**src/rtl/alu_pkg.sv**
```systemverilog
`default_nettype none
// +----------------------------------------------------------------------+
// | alu_pkg : opcodes, FSM states and the flag bundle for alu_pipe       |
// | Revision: 1.0                                                        |
// +----------------------------------------------------------------------+
package alu_pkg;

    localparam int OP_ZERO = 0;
    localparam int OP_ADD  = 1;
    localparam int OP_SUB  = 2;
    localparam int OP_AND  = 3;
    localparam int OP_OR   = 4;
    localparam int OP_XOR  = 5;
    localparam int OP_NOR  = 6;
    localparam int OP_SLT  = 7;
    localparam int OP_SLTU = 8;
    localparam int OP_SLL  = 9;
    localparam int OP_SRL  = 10;
    localparam int OP_SRA  = 11;
    localparam int OP_MUL  = 12;

    typedef enum logic [0:0] {
        ST_IDLE = 1'b0,
        ST_MUL  = 1'b1
    } state_t;

    typedef struct packed {
        logic zero;
        logic neg;
        logic carry;
        logic ovf;
        logic illegal;
    } alu_flags_t;

endpackage
`default_nettype wire

```
**src/rtl/alu_mul_iter.sv**
```systemverilog
`default_nettype none
// +----------------------------------------------------------------------+
// | alu_mul_iter : iterative unsigned shift-add multiplier, 1 bit/cycle  |
// | Revision: 1.0                                                        |
// +----------------------------------------------------------------------+
module alu_mul_iter #(
    parameter int WIDTH = 32
) (
    input  logic               clk,
    input  logic               rst,
    input  logic               start_i,
    input  logic [WIDTH-1:0]   a_i,
    input  logic [WIDTH-1:0]   b_i,
    output logic               done_o,
    output logic [2*WIDTH-1:0] product_o
);

    localparam int CNT_W = $clog2(WIDTH) + 1;

    logic [2*WIDTH-1:0] mcand_q;
    logic [WIDTH-1:0]   mplier_q;
    logic [2*WIDTH-1:0] acc_q;
    logic [CNT_W-1:0]   cnt_q;
    logic               run_q;

    // Once all steps are done the product is held until the next start.
    always_ff @(posedge clk or posedge rst) begin
        if (rst) begin
            mcand_q  <= '0;
            mplier_q <= '0;
            acc_q    <= '0;
            cnt_q    <= '0;
            run_q    <= 1'b0;
        end else if (start_i) begin
            mcand_q  <= {{WIDTH{1'b0}}, a_i};
            mplier_q <= b_i;
            acc_q    <= '0;
            cnt_q    <= '0;
            run_q    <= 1'b1;
        end else if (run_q && (cnt_q != CNT_W'(WIDTH))) begin
            if (mplier_q[0]) begin
                acc_q <= acc_q + mcand_q;
            end
            mcand_q  <= mcand_q << 1;
            mplier_q <= mplier_q >> 1;
            cnt_q    <= cnt_q + CNT_W'(1);
        end
    end

    assign done_o    = run_q && (cnt_q == CNT_W'(WIDTH));
    assign product_o = acc_q;

endmodule
`default_nettype wire

```
**src/rtl/alu_pipe.sv**
```systemverilog
`default_nettype none
// +----------------------------------------------------------------------+
// | alu_pipe : registered ALU with valid/ready handshake and iterative   |
// |            multiply; one result per clock for single-cycle ops.      |
// | Revision: 1.0                                                        |
// +----------------------------------------------------------------------+
module alu_pipe
    import alu_pkg::*;
#(
    parameter int WIDTH = 32,
    parameter int OP_W  = 5
) (
    input  logic             clk,
    input  logic             rst,
    input  logic             in_valid,
    output logic             in_ready,
    input  logic [WIDTH-1:0] in_a,
    input  logic [WIDTH-1:0] in_b,
    input  logic [OP_W-1:0]  in_op,
    output logic             out_valid,
    input  logic             out_ready,
    output logic [WIDTH-1:0] out_result,
    output logic             out_zero,
    output logic             out_neg,
    output logic             out_carry,
    output logic             out_ovf,
    output logic             out_illegal,
    output logic             busy
);

    localparam int SH_W = $clog2(WIDTH);

    state_t             state_q;
    logic [WIDTH-1:0]   result_q;
    alu_flags_t         flags_q;
    logic               valid_q;
    logic               busy_q;

    logic               accept;
    logic               is_mul;
    logic               mul_start;
    logic               mul_done;
    logic [2*WIDTH-1:0] mul_product;

    logic [WIDTH:0]         add_sum;
    logic [WIDTH:0]         sub_diff;
    logic [SH_W-1:0]        shamt;
    logic signed [WIDTH-1:0] a_signed;
    logic signed [WIDTH-1:0] b_signed;
    logic [WIDTH-1:0]       alu_result_d;
    alu_flags_t             alu_flags_d;
    logic [WIDTH-1:0]       mul_result_d;
    alu_flags_t             mul_flags_d;

    assign in_ready  = (state_q == ST_IDLE) && (!valid_q || out_ready);
    assign accept    = in_valid && in_ready;
    assign is_mul    = (in_op == OP_W'(OP_MUL));
    assign mul_start = accept && is_mul;

    assign add_sum  = {1'b0, in_a} + {1'b0, in_b};
    assign sub_diff = {1'b0, in_a} + {1'b0, ~in_b} + {{WIDTH{1'b0}}, 1'b1};
    assign shamt    = in_b[SH_W-1:0];
    assign a_signed = in_a;
    assign b_signed = in_b;

    always_comb begin
        alu_result_d        = '0;
        alu_flags_d         = '0;
        case (in_op)
            OP_W'(OP_ZERO): alu_result_d = '0;
            OP_W'(OP_ADD): begin
                alu_result_d      = add_sum[WIDTH-1:0];
                alu_flags_d.carry = add_sum[WIDTH];
                alu_flags_d.ovf   = (in_a[WIDTH-1] == in_b[WIDTH-1]) &&
                                    (add_sum[WIDTH-1] != in_a[WIDTH-1]);
            end
            OP_W'(OP_SUB): begin
                alu_result_d      = sub_diff[WIDTH-1:0];
                alu_flags_d.carry = sub_diff[WIDTH];
                alu_flags_d.ovf   = (in_a[WIDTH-1] != in_b[WIDTH-1]) &&
                                    (sub_diff[WIDTH-1] != in_a[WIDTH-1]);
            end
            OP_W'(OP_AND):  alu_result_d = in_a & in_b;
            OP_W'(OP_OR):   alu_result_d = in_a | in_b;
            OP_W'(OP_XOR):  alu_result_d = in_a ^ in_b;
            OP_W'(OP_NOR):  alu_result_d = ~(in_a | in_b);
            OP_W'(OP_SLT):  alu_result_d = {{(WIDTH-1){1'b0}}, (a_signed < b_signed)};
            OP_W'(OP_SLTU): alu_result_d = {{(WIDTH-1){1'b0}}, (in_a < in_b)};
            OP_W'(OP_SLL):  alu_result_d = in_a << shamt;
            OP_W'(OP_SRL):  alu_result_d = in_a >> shamt;
            OP_W'(OP_SRA):  alu_result_d = a_signed >>> shamt;
            // MUL results come from the iterative unit, not this path.
            OP_W'(OP_MUL):  alu_result_d = '0;
            default:        alu_flags_d.illegal = 1'b1;
        endcase
        alu_flags_d.zero = (alu_result_d == '0);
        alu_flags_d.neg  = alu_result_d[WIDTH-1];
    end

    always_comb begin
        mul_result_d        = mul_product[WIDTH-1:0];
        mul_flags_d         = '0;
        mul_flags_d.zero    = (mul_result_d == '0);
        mul_flags_d.neg     = mul_result_d[WIDTH-1];
        mul_flags_d.ovf     = |mul_product[2*WIDTH-1:WIDTH];
    end

    alu_mul_iter #(
        .WIDTH (WIDTH)
    ) u_mul (
        .clk       (clk),
        .rst       (rst),
        .start_i   (mul_start),
        .a_i       (in_a),
        .b_i       (in_b),
        .done_o    (mul_done),
        .product_o (mul_product)
    );

    always_ff @(posedge clk or posedge rst) begin
        if (rst) begin
            state_q  <= ST_IDLE;
            result_q <= '0;
            flags_q  <= '0;
            valid_q  <= 1'b0;
            busy_q   <= 1'b0;
        end else begin
            case (state_q)
                ST_IDLE: begin
                    if (accept && !is_mul) begin
                        result_q <= alu_result_d;
                        flags_q  <= alu_flags_d;
                        valid_q  <= 1'b1;
                    end else begin
                        valid_q <= valid_q && !out_ready;
                        if (accept) begin
                            state_q <= ST_MUL;
                            busy_q  <= 1'b1;
                        end
                    end
                end
                ST_MUL: begin
                    if (mul_done && !(valid_q && !out_ready)) begin
                        result_q <= mul_result_d;
                        flags_q  <= mul_flags_d;
                        valid_q  <= 1'b1;
                        busy_q   <= 1'b0;
                        state_q  <= ST_IDLE;
                    end else begin
                        valid_q <= valid_q && !out_ready;
                    end
                end
                default: state_q <= ST_IDLE;
            endcase
        end
    end

    assign out_valid   = valid_q;
    assign out_result  = result_q;
    assign out_zero    = flags_q.zero;
    assign out_neg     = flags_q.neg;
    assign out_carry   = flags_q.carry;
    assign out_ovf     = flags_q.ovf;
    assign out_illegal = flags_q.illegal;
    assign busy        = busy_q;

endmodule
`default_nettype wire

```
**config.mk**
```make
export PLATFORM = ihp-sg13g2
export DESIGN_NAME = alu_pipe
export DESIGN_NICKNAME = d
export VERILOG_FILES = /design/src/rtl/alu_pkg.sv /design/src/rtl/alu_mul_iter.sv /design/src/rtl/alu_pipe.sv
export SDC_FILE = /design/constraint.sdc
export NUM_CORES = 1
export LEC_CHECK = 0
export BUFFER_PORTS_ARGS = -buffer_cell sg13g2_buf_2
export CORE_MARGIN = 25
export CORE_UTILIZATION = 69
export CTS_CLUSTER_SIZE = 5
export DETAILED_ROUTE_END_ITERATION = 10
export GPL_TIMING_DRIVEN = 0
export HOLD_SLACK_MARGIN = 0.02
export PLACE_DENSITY = 0.89
export SYNTH_ARGS = -nofsm -noshare
export SYNTH_HDL_FRONTEND = slang
export SYNTH_SLANG_ARGS = --single-unit
```
**constraint.sdc**
```tcl
create_clock -name clk -period 9.4 [get_ports clk]
set_clock_uncertainty 0.2 [all_clocks]
set_input_delay 1.88 -clock clk [delete_from_list [all_inputs] [get_ports clk]]
set_output_delay 1.88 -clock clk [all_outputs]
set_load 0.05 [all_outputs]
```
# [After elaboration in Yosys (flattened, before gate mapping)]
# Cells that the tools add are included.
[classes] multipliers=0 bitwise=6 shift=3 addsub=5 eq_ne=22 div_mod_pow=0 n_lt_le_gt_ge=2 n_mux=29 n_reduce_logical=25
[ops] op="$pmux 32 s11" n=1
[ops] op="$mux 64" n=5
[ops] op="$mux 32" n=4
[ops] op="$add 32x32->33" n=2
[ops] op="$add 64x64->64" n=1
[ops] op="$logic_not 32->1" n=2
[ops] op="$lt 32x32->1" n=2
[ops] op="$not 32->32" n=2
[ops] op="$pmux 32 s2" n=1
[ops] op="$add 33x1->33 const B" n=1
[ops] op="$and 32x32->32" n=1
[ops] op="$or 32x32->32" n=1
[ops] op="$reduce_or 32->1" n=1
[ops] op="$shl 32x5->32" n=1
[ops] op="$shr 32x5->32" n=1
[ops] op="$sshr 32x5->32" n=1
[ops] op="$xor 32x32->32" n=1
[ops] op="$eq 5x4->1 const B" n=5
[ops] op="$eq 5x3->1 const B" n=4
[ops] op="$reduce_or 13->1" n=1
[ops] op="$mux 6" n=2
[ops] op="$eq 5x2->1 const B" n=2
[ops] op="$logic_and 1x1->1" n=10
[ops] op="$mux 5" n=2
[ops] op="19 further kinds" n=38
[word_totals] romBits=0 in_bits=73 wordCells=106 ram_bits=0 reg_bits=207 latchBits=0 memories=0 output_inout_bits=40

# [Longest topological paths before layout]
# Gate-level depths: netlist of the first run.
[logic_depth] ltp_word=8 ltp_mapped=26 mapped_depth_nobuf=19

# [By module]
# A second synthesis of the first run with hierarchy kept.
[hier_totals] hier_cells=3461 hier_area_um2=42324.5
[modules_own_cells] module="alu_pipe" instances=1 area_each_um2=21838.8 cells_each=1950 seq_area_each_um2=1910.6
[modules_own_cells] module="alu_mul_iter" instances=1 area_each_um2=20485.7 cells_each=1511 seq_area_each_um2=8181.1

# [Least setup slack after synthesis of the first run]
# No wires, ideal clock.
[synth_path] path_kind="input-to-reg" start="input port in_a[2]" end="register flags_q, in the netlist out_ovf" path_buffers=7 required_time_ps=9078 slack_ps=4504 setup_time_ps=122 arrival_time_ps=4574 cell_stages=26 path_cell_list="buf_4 nand2b_2 and3_1 or4_1 buf_4 a21o_1 buf_4 a21o_2 a21oi_2 buf_8 a21oi_2 o21ai_1 o21ai_1 a221oi_1 a21o_2 nand4_1 buf_4 a221oi_1 buf_2 o21ai_1 nand3_1 buf_2 o21ai_1 xor2_1 a221oi_1 o21ai_1"
[synth_between] elab_chain_cells=7 elab_cells_between_ends=10 classes_between="add/sub (3); eq/ne (2); mux (3); reduce/logical (2)"
[synth_lines] item="start: declaration" line_no="alu_pipe.sv:17" source="input logic [WIDTH-1:0] in_a,"
[synth_lines] item="$add 32x32->33" line_no="alu_pipe.sv:61" source="assign sub_diff = {1'b0, in_a} + {1'b0, ~in_b} + {{WIDTH{1'b0}}, 1'b1};"
[synth_lines] item="$add 33x1->33" line_no="alu_pipe.sv:61"
[synth_lines] item="$ne 1x1->1" line_no="alu_pipe.sv:81" source="(sub_diff[WIDTH-1] != in_a[WIDTH-1]);"
[synth_lines] item="$logic_and 1x1->1" line_no="alu_pipe.sv:80" source="alu_flags_d.ovf = (in_a[WIDTH-1] != in_b[WIDTH-1]) &&"
[synth_lines] item="$pmux 2 s2 (*)" line_no="alu_pipe.sv:69" source="case (in_op)"
[synth_lines] item="$mux 5 (*)" line_no="alu_pipe.sv:130" source="if (accept && !is_mul) begin"
[synth_lines] item="$pmux 5 s2 (*)" line_no="alu_pipe.sv:128" source="case (state_q)"
[synth_lines] item="end signal: assignment" line_no="alu_pipe.sv:132" source="flags_q <= alu_flags_d;"
[synth_lines] item="end signal: assignment" line_no="alu_pipe.sv:145" source="flags_q <= mul_flags_d;"
[synth_lines] item="end: declaration" line_no="alu_pipe.sv:35" source="alu_flags_t flags_q;"
# Mark *: on every way between the ends. The rest lies on a longest branch, timed or not. The select of a mux whose other input is x is not followed.
# A chain may end at the register's enable or synchronous reset.

# [Worst setup path in the final report of the first run]
[layout_path] start="input port in_b[0]" end="register flags_q, in the netlist out_zero"
[layout_between] elab_chain_cells=7 elab_cells_between_ends=17 classes_between="add/sub (3); order compare (2); shift (3); mux (3); bitwise (5); reduce/logical (1)"
[layout_lines] item="start: declaration" line_no="alu_pipe.sv:18" source="input logic [WIDTH-1:0] in_b,"
[layout_lines] item="$not 32->32" line_no="alu_pipe.sv:61"
[layout_lines] item="$add 32x32->33" line_no="alu_pipe.sv:61"
[layout_lines] item="$add 33x1->33" line_no="alu_pipe.sv:61"
[layout_lines] item="$pmux 32 s11 (*)" line_no="alu_pipe.sv:69"
[layout_lines] item="$logic_not 32->1 (*)" line_no="alu_pipe.sv:96" source="alu_flags_d.zero = (alu_result_d == '0);"
[layout_lines] item="$mux 5 (*)" line_no="alu_pipe.sv:130"
[layout_lines] item="$pmux 5 s2 (*)" line_no="alu_pipe.sv:128"
# Marks and branches as above.

==> metrics.cfg, run 1 <==
[status]
status=finished clean

[floorplanning]
start_util=0.698
ioPinCount=113
taps=0
die_x_um=286
core_sq_um=55200
die_h_um=286
fp-row-count=62
dieArea_sq_um=82100

[synth]
synth_area_leaders=dfrbpq_1 (26%), nor2_1 (8.4%), mux2_1 (7.7%), a21oi_1 (7.6%), o21ai_1 (6.9%)
synth.avg_cell_area_sq_um=12.2
yosysSeqAreaShare=0.262
netlist.area_leader.share=0.262
synth_top_area_cell=dfrbpq_1
syn_inst=3156
synth_area_sq_um=38600
synth_cell_types=39
ys_seq_elements=206
synthTopCellsByCount=nor2_1 (445), buf_1 (351), nand2_1 (340)
yosysMostFrequentCell=nor2_1
yosysWarnings=1
synth_flop_cell=dfrbpq_1
synth_nets=3229

[detailed_routing]
wl_mm=119
ant_nets=0
first_pass_iters=7
detail_route.vias_per_cell=7.40
drt-wirelength-per-cell_um=33.9
drtIter0Drc=3366
drcViolationCount=0
num_vias=26040

[clock_network]
ctsResizeCount=0
cts_setup_buffers=0
numCtsBuffers=51
worstSkewPairLatency_ps=320
hold_buffers=0
htreeDepth=3
clockBufferDepth=3
cts_tree=built
clk_pin_slew_ps=20
cts_root_buffer=buf_8
cts_sinks=206

[timing]
finalSetupViolCount=0
min_period_ps=6570
maxSlewHeadroom=0.740
fin_crit_sh=0.699
drv_slew=0
drv_fanout=0
hold_violations=0
worstMarginPinSlew_ps=653
rsz0062_at_grt=no
max_freq_mhz=152
setup_tns_ps=0

[layout]
finalNonFillerCells=3518
layout.nets=3585
drive_gt1_frac=0.0560
finish.utilization=0.784
diodes=0
synthToLayoutAreaGrowth_pct=12.3

[power_and_ir_drop]
p_per_area_nw_per_um2=119
ir_drop_mv=3.15
p_leak_nw=1040
fin_total_pwr_mw=5.15

[global_route]
grt-ovfl-total=0
grt_use_total=0.186
grt_max_degree=9
grt_pass1_vias=23779
grt_pass1_wl_mm=177
antenna_found_initial=0

[setup_path]
crit_cells=25
startpoint=in_b[0]
worstSetupEndpoint=out_zero
reg2reg_slack_ps=5530
slowest_stage=mux4_1
worstPathMaxFanout=8
worstPathRequired_ps=9400
max_stage_delay_ps=330
r2r_cells=23
cpLargestDelayFamily=simple AND/OR/NAND/NOR gates
crit_path_start_kind=input port
worst-path-buf-inv=9
cp_common_cell=buf_1
end_kind=flop
crit_arrival_ps=6570
r2r-end=u_mul.product_o[63]
reg2reg_from=u_mul.product_o[1]
critical_path_class=in2reg

[placed_design]
dp.cells=3459
place_hpwl_mm=95.3
portBuffers=62
gp_congestion=0.672

[run]
maxCapViolations=0

[min_path]
hp-class=reg2reg

metrics by stage:
stage	setup slack (ps)	cell area [sq um]	hold slack, ps
after floorplan	3620	38600	78.4
after global placement	2300	39100	75.1
after detailed placement	2770	40900	88.4
after CTS	3110	43300	101
after global routing	2780	43300	116
final	2830	43300	92.2
routing by layer:
metal	routed length (um)	track usage
Metal2	46600	0.426
Metal4	21200	0.0539
Metal5	2620	0.00708
Metal3	48700	0.278
worst min-delay path by stage:
stage | cells after the start | slack [ps] | to | from
floorplan | 2 | 80 | u_mul.mplier_q[31] | u_mul.mplier_q[31]
global placement | 2 | 80 | out_illegal | out_illegal
detailed placement | 2 | 90 | out_illegal | out_illegal
CTS | 2 | 100 | out_illegal | out_illegal
global route | 2 | 120 | out_result[23] | out_result[23]
finish | 2 | 90 | out_illegal | out_illegal
layout by cell type, fill, tap and decap left out, types with 28 or more instances in the layout:
master    instances
a21o_1           38
a21oi_1         323
a221oi_1         83
a22oi_1          60
and2_1           74
buf_1           592
buf_16           49
buf_2            98
dfrbpq_1        206
inv_1            92
mux2_1          163
nand2_1         340
nand2b_1         53
nand3_1          69
nand4_1          29
nor2_1          445
nor2b_1          55
nor3_1           57
nor4_1           28
o21ai_1         294
or2_1            47
xnor2_1         139
xor2_1           71
where the power goes:
part           switching (mW)  internal (mW)
sequential              0.105           1.72
combinational            1.37          0.800
clock                   0.341          0.813
cell type report:
| cell class | instances | area (sq um) |
|---|---|---|
| multi-input cells | 2445 | 24700 |
| clock inverters | 1 | 5.44 |
| flip-flops and latches | 206 | 10100 |
| fillers | 2405 | 11900 |
| clock buffers | 58 | 2410 |
| inverters | 94 | 517 |
| repair buffers | 303 | 2310 |
| plain buffers | 411 | 3310 |
cell families (layout without fill, tap and decap cells):
| kind of cell | after synthesis | count (layout) | synth area share |
|---|---|---|---|
| simple gates | 1264 | 1264 | 0.271 |
| compound gates | 803 | 803 | 0.208 |
| buf+inv | 505 | 867 | 0.0991 |
| xor+xnor | 210 | 210 | 0.0790 |
| flops | 206 | 206 | 0.262 |
| mux | 168 | 168 | 0.0816 |
state kept, by name, indices dropped and copies added (netlist names):
name / count
busy: 1
out_carry: 1
out_illegal: 1
out_ovf: 1
out_result: 32
out_valid: 1
out_zero: 1
state_q: 1
u_mul.cnt_q: 6
u_mul.mcand_q: 64
u_mul.mplier_q: 32
u_mul.product_o: 64
u_mul.run_q: 1
worst reg2reg max path: stages (launching register included):
cell      delay, ps
dfrbpq_1        190
buf_8            90
a22oi_1         110
or3_1           160
buf_8           100
a221oi_1        110
o21ai_1         200
a21o_1          180
a221oi_1         90
buf_4           110
a221oi_1        330
nand3b_1        160
nand4_1         250
o21ai_1         190
buf_4           150
a221oi_1        110
nor4_2          220
nor3_1           90
o21ai_1         190
nand2_1          90
a21oi_1         100
xor2_1          100
or3_1           150
a21oi_2          70
(Power assumes the default switching activity.)
==> inputs of run 2 (changes only) <==
ABC_AREA = 1   (was not set)
CORE_UTILIZATION = 57   (was 69)
PLACE_DENSITY = 0.79   (was 0.89)
clock period = 5.5 ns   (was 9.4 ns; I/O delays follow)
==> run 2 against run 1 <==
Final area down 9.6%. Combinational power increased by 34%. Critical path depth grew 13. Final cell count fell by 1.7%. Die area is 7.8% higher. Clock power rose by 69%. Via count shrank 8.7%. Sequential power up 73%. Setup slack worse by 2500 ps. Worst hold slack better by 1.9 ps. Register-to-register slack got worse by 4000 ps.
==> metrics.cfg, run 2 <==
[status]
status=finished clean

[layout]
multi_input_area_sq_um=20700
ff_latch_area_sq_um=10100
finalNonFillerCells=3459
nFillCells=3254
finish.utilization=0.646
layout.nets=3526
synthToLayoutAreaGrowth_pct=12.2
fin_area_sq_um=39200
layout_commonest_cell=nand2_1
diodes=0
drive_gt1_frac=0.0836
layout_common_cells=nand2_1 (523), inv_1 (436), o21ai_1 (355)

[clock_network]
htreeDepth=3
cts_sinks=206
numCtsBuffers=51
cts_root_buffer=buf_8
hold_buffers=0
worstSkewPairLatency_ps=310
clockBufferDepth=3
cts_tree=built
clk_pin_slew_ps=20

[power_and_ir_drop]
fin_total_pwr_mw=8.01
ir_drop_mv=11.7
p_leak_nw=1560
p_per_area_nw_per_um2=204

[detailed_routing]
wl_mm=106
detail_route.vias_per_cell=6.88
first_pass_iters=7
drt-wirelength-per-cell_um=30.6
ant_nets=0
num_vias=23784
drtIter0Drc=2516
drcViolationCount=0

[timing]
maxSlewHeadroom=0.818
max_freq_mhz=192
hold_violations=0
setup_ws_ps=296
rsz0062_at_grt=no
finalSetupViolCount=0
min_period_ps=5200
worstMarginPinSlew_ps=456
drv_fanout=0
drv_slew=0
fin_crit_sh=0.946

[floorplanning]
dieArea_sq_um=88500
ioPinCount=113
core_sq_um=60600
die_x_um=297
taps=0
die_h_um=297
fp-row-count=65
start_util=0.576

[min_path]
hp-class=reg2reg
hold_depth=2

[global_route]
grt_use_total=0.152
grt_max_degree=9
grt_pass1_vias=21699
grt-ovfl-total=0
grt_pass1_wl_mm=155
antenna_found_initial=0

[synth]
synth_flop_cell=dfrbpq_1
synth_area_sq_um=34900
synth_top_area_cell=dfrbpq_1
yosysWarnings=1
synthTopCellsByCount=nand2_1 (523), inv_1 (436), o21ai_1 (355)
synth_cell_types=33
yosysSeqAreaShare=0.289
synth.avg_cell_area_sq_um=11.0
synth_area_leaders=dfrbpq_1 (29%), nand2_1 (11%), o21ai_1 (9.2%), a21oi_1 (8.6%), nor2_1 (7.1%)
yosysMostFrequentCell=nand2_1
ys_seq_elements=206
syn_inst=3165
synth_nets=3238
netlist.area_leader.share=0.289

[placed_design]
gp_congestion=0.685
dp.cells=3396
place_hpwl_mm=88.7
placed_area_sq_um=36700
post-place-ws_ps=-219
portBuffers=64

[setup_path]
slowest_stage=nor4_2
crit_arrival_ps=5190
crit_path_start_kind=input port
critical_path_class=in2reg
cpLargestDelayFamily=simple AND/OR/NAND/NOR gates
worstPathRequired_ps=5490
worst-path-buf-inv=9
crit_cells=38
r2r_cells=44
cp_common_cell=nand2_1
worstPathMaxFanout=8
max_stage_delay_ps=210
end_kind=flop

[run]
maxCapViolations=0

[run 2: worst min-delay path: stages, from the launching register on]
cell,delay [ps]
dfrbpq_1,170
nand2_1,50
o21ai_1,40
[run 2: cell families (layout without fill, tap and decap cells)]
group / after synthesis / after routing / share of synthesized area
and+or+nand+nor: 1422 / 1422 / 0.335
AOI/OAI and AO/OA: 815 / 815 / 0.222
buffers and inverters: 643 / 937 / 0.117
DFF: 206 / 206 / 0.289
xor gates and xnor gates: 47 / 47 / 0.0195
muxes: 32 / 32 / 0.0166
[run 2: area by class of cell]
type	instances	area share
Inverter	441	0.0618
Timing Repair Buffer	235	0.0467
Buffer	202	0.0426
Multi-Input combinational cell	2316	0.529
Clock inverter	1	0.000139
Sequential cell	206	0.258
Clock buffer	58	0.0616
[run 2: final timing paths]
| check | startpoint | endpoint | slack, ps |
|---|---|---|---|
| setup reg to reg | u_mul.product_o[1] | u_mul.product_o[60] | 1540 |
| setup / recovery | in_b[0] | out_zero | 300 |
| hold reg to reg | out_result[24] | out_result[24] | 90 |
| min in group asynchronous | rst | u_mul.product_o[9] | 1110 |
| hold / removal | out_result[24] | out_result[24] | 90 |
| max in group asynchronous | rst | u_mul.mcand_q[30] | 3310 |
[run 2: power breakdown]
| group | switching (mW) | internal [mW] |
|---|---|---|
| combinational | 1.96 | 0.942 |
| clock | 0.571 | 1.39 |
| sequential | 0.289 | 2.85 |
[run 2: per-layer routing]
metal | wire length [um] | track usage | up-vias
Metal1 | - | - | 11077
Metal3 | 41000 | 0.210 | 1821
Metal2 | 46500 | 0.370 | 10795
Metal4 | 17900 | 0.0492 | 91
Metal5 | 480 | 0 | -
[run 2: repair_timing]
item	CTS	global route
endpoints found under the setup margin	0	1
setup buffers	0	4
resized for setup	0	5
[run 2: stage by stage]
| step | hold WS, ps | setup TNS [ps] |
|---|---|---|
| CTS | 92.2 | 0 |
| detailed placement | 84.9 | -219 |
| floorplan | 66.6 | 0 |
| global route | 114 | 0 |
| global placement | 79.5 | -169940 |
| finish | 94.1 | 0 |
==> inputs of run 3 (changes only) <==
GPL_TIMING_DRIVEN = 1   (was 0)
==> run 3 against run 2 <==
Global-route usage is 1.8 points lower. Sequential power barely moved. Combinational power down 7%. Critical endpoint is now out_ovf. Highest routed layer unchanged.
==> metrics.cfg, run 3 (same netlist as run 2, synthesis figures left out) <==
[clock_network]
cts_sinks=206
cts_setup_buffers=0
clockBufferDepth=3
cts_root_buffer=buf_8
worstSkewPairLatency_ps=320
clk_pin_slew_ps=20
htreeDepth=3
ctsResizeCount=0
cts_tree=built
numCtsBuffers=51
hold_buffers=0

[layout]
ff_latch_area_sq_um=10100
drive_gt1_frac=0.0897
nFillCells=3333
multi_input_area_sq_um=20700
layout_common_cells=nand2_1 (523), inv_1 (437), o21ai_1 (355)
diodes=0
synthToLayoutAreaGrowth_pct=9.65
layout_commonest_cell=nand2_1
layout.nets=3421

[detailed_routing]
metal3_length_mm=38.8
detail_route.vias_per_cell=6.83
dr_wl_metal4_mm=11.7
ant_nets=0
drt-wirelength-per-cell_um=27.9
drtIter0Drc=2093
wl_mm=93.4
drcViolationCount=0
num_vias=22912
first_pass_iters=5
highest_layer=Metal5
wl_metal2_mm=42.4

[timing]
drv_slew=0
hold_violations=0
max_freq_mhz=204
maxSlewHeadroom=0.797
setup_ws_ps=592
rsz0062_at_grt=no
finalSetupViolCount=0
min_period_ps=4910
fin_crit_sh=0.892
drv_fanout=0
setup_tns_ps=0
worstMarginPinSlew_ps=508

[run]
maxCapViolations=0

[power_and_ir_drop]
p_leak_nw=1600
p_per_area_nw_per_um2=205
ir_drop_mv=5.38

[setup_path]
worst-path-buf-inv=3
cp_common_cell=nand2_2
slowest_stage=o21ai_1
worstSetupEndpoint=out_ovf
r2r_cells=43
cpLargestDelayFamily=simple AND/OR/NAND/NOR gates
crit_cells=53
worstPathRequired_ps=5500
crit_path_start_kind=input port
critical_path_class=in2reg
end_kind=flop
startpoint=in_b[0]
crit_arrival_ps=4900
r2r-end=u_mul.product_o[60]
reg2reg_slack_ps=1520
reg2reg_from=u_mul.product_o[1]
worstPathMaxFanout=8
max_stage_delay_ps=280

[global_route]
grt_use_total=0.133
grt_pass1_wl_mm=142
grt_max_degree=9
antenna_found_initial=0
grt-ovfl-total=0
grt_pass1_vias=21199

[placed_design]
place_hpwl_mm=76.2
gp_congestion=0.650
portBuffers=112
post-place-ws_ps=340

[floorplanning]
die_h_um=297
core_sq_um=60600
fp-row-count=65
die_x_um=297
start_util=0.576
dieArea_sq_um=88500
taps=0
ioPinCount=113

[status]
status=finished clean

[min_path]
hp-class=reg2reg

-- run 3: cell types whose count changed in the layout (fill, tap and decap cells not counted), sizes merged --
cell / previous run / this run
buf: 495 / 390
-- run 3: layout make-up --
| class | instances | share of cell area |
|---|---|---|
| timing repair buffer | 332 | 0.0684 |
| clock inverter | 1 | 0.000142 |
| multi-input combinational | 2316 | 0.542 |
| clock buffer | 58 | 0.0630 |
| sequential | 206 | 0.264 |
| inverter | 441 | 0.0632 |
-- run 3: layer usage --
metal / vias to the layer above / track usage
Metal3: 1565 / 0.199
Metal2: 10448 / 0.327
Metal1: 10846 / -
Metal4: 53 / 0.0212
Metal5: - / 0.000116
-- run 3: worst min-delay path by stage --
stage / startpoint / endpoint / slack (ps) / cells past startpoint
detailed placement: u_mul.mplier_q[31] / u_mul.mplier_q[31] / 80 / 2
global route: u_mul.mplier_q[31] / u_mul.mplier_q[31] / 100 / 2
CTS: out_result[24] / out_result[24] / 90 / 2
global placement: u_mul.mplier_q[31] / u_mul.mplier_q[31] / 80 / 2
finish: out_ovf / out_ovf / 90 / 2
floorplan: u_mul.mplier_q[31] / u_mul.mplier_q[31] / 70 / 2
-- run 3: report_power, final --
part           internal, mW  switching (mW)  total [mW]
Clock                  1.39           0.562        1.95
Sequential             2.85           0.320        3.17
Combinational         0.886            1.82        2.71
-- run 3: per-stage QoR --
stage / hold WS, ps / total power [mW] / cells / utilization / instance area [sq um]
after floorplan: 66.6 / 5.10 / 3165 / - / 34900
after detailed placement: 83.8 / 5.80 / 3295 / 0.592 / 35900
after global routing: 102 / 8.22 / 3354 / 0.631 / 38300
after CTS: 90.6 / 7.78 / 3354 / 0.631 / 38300
final: 89.3 / 7.84 / 3354 / 0.631 / 38300
after global placement: 79.0 / 5.69 / 3295 / 0.592 / 35900
-- run 3: worst min-delay path, delay by kind of cell (launching register included) --
kind	cells	cell delay [ps]
flip-flops	1	170
AND/OR/NAND/NOR	2	80
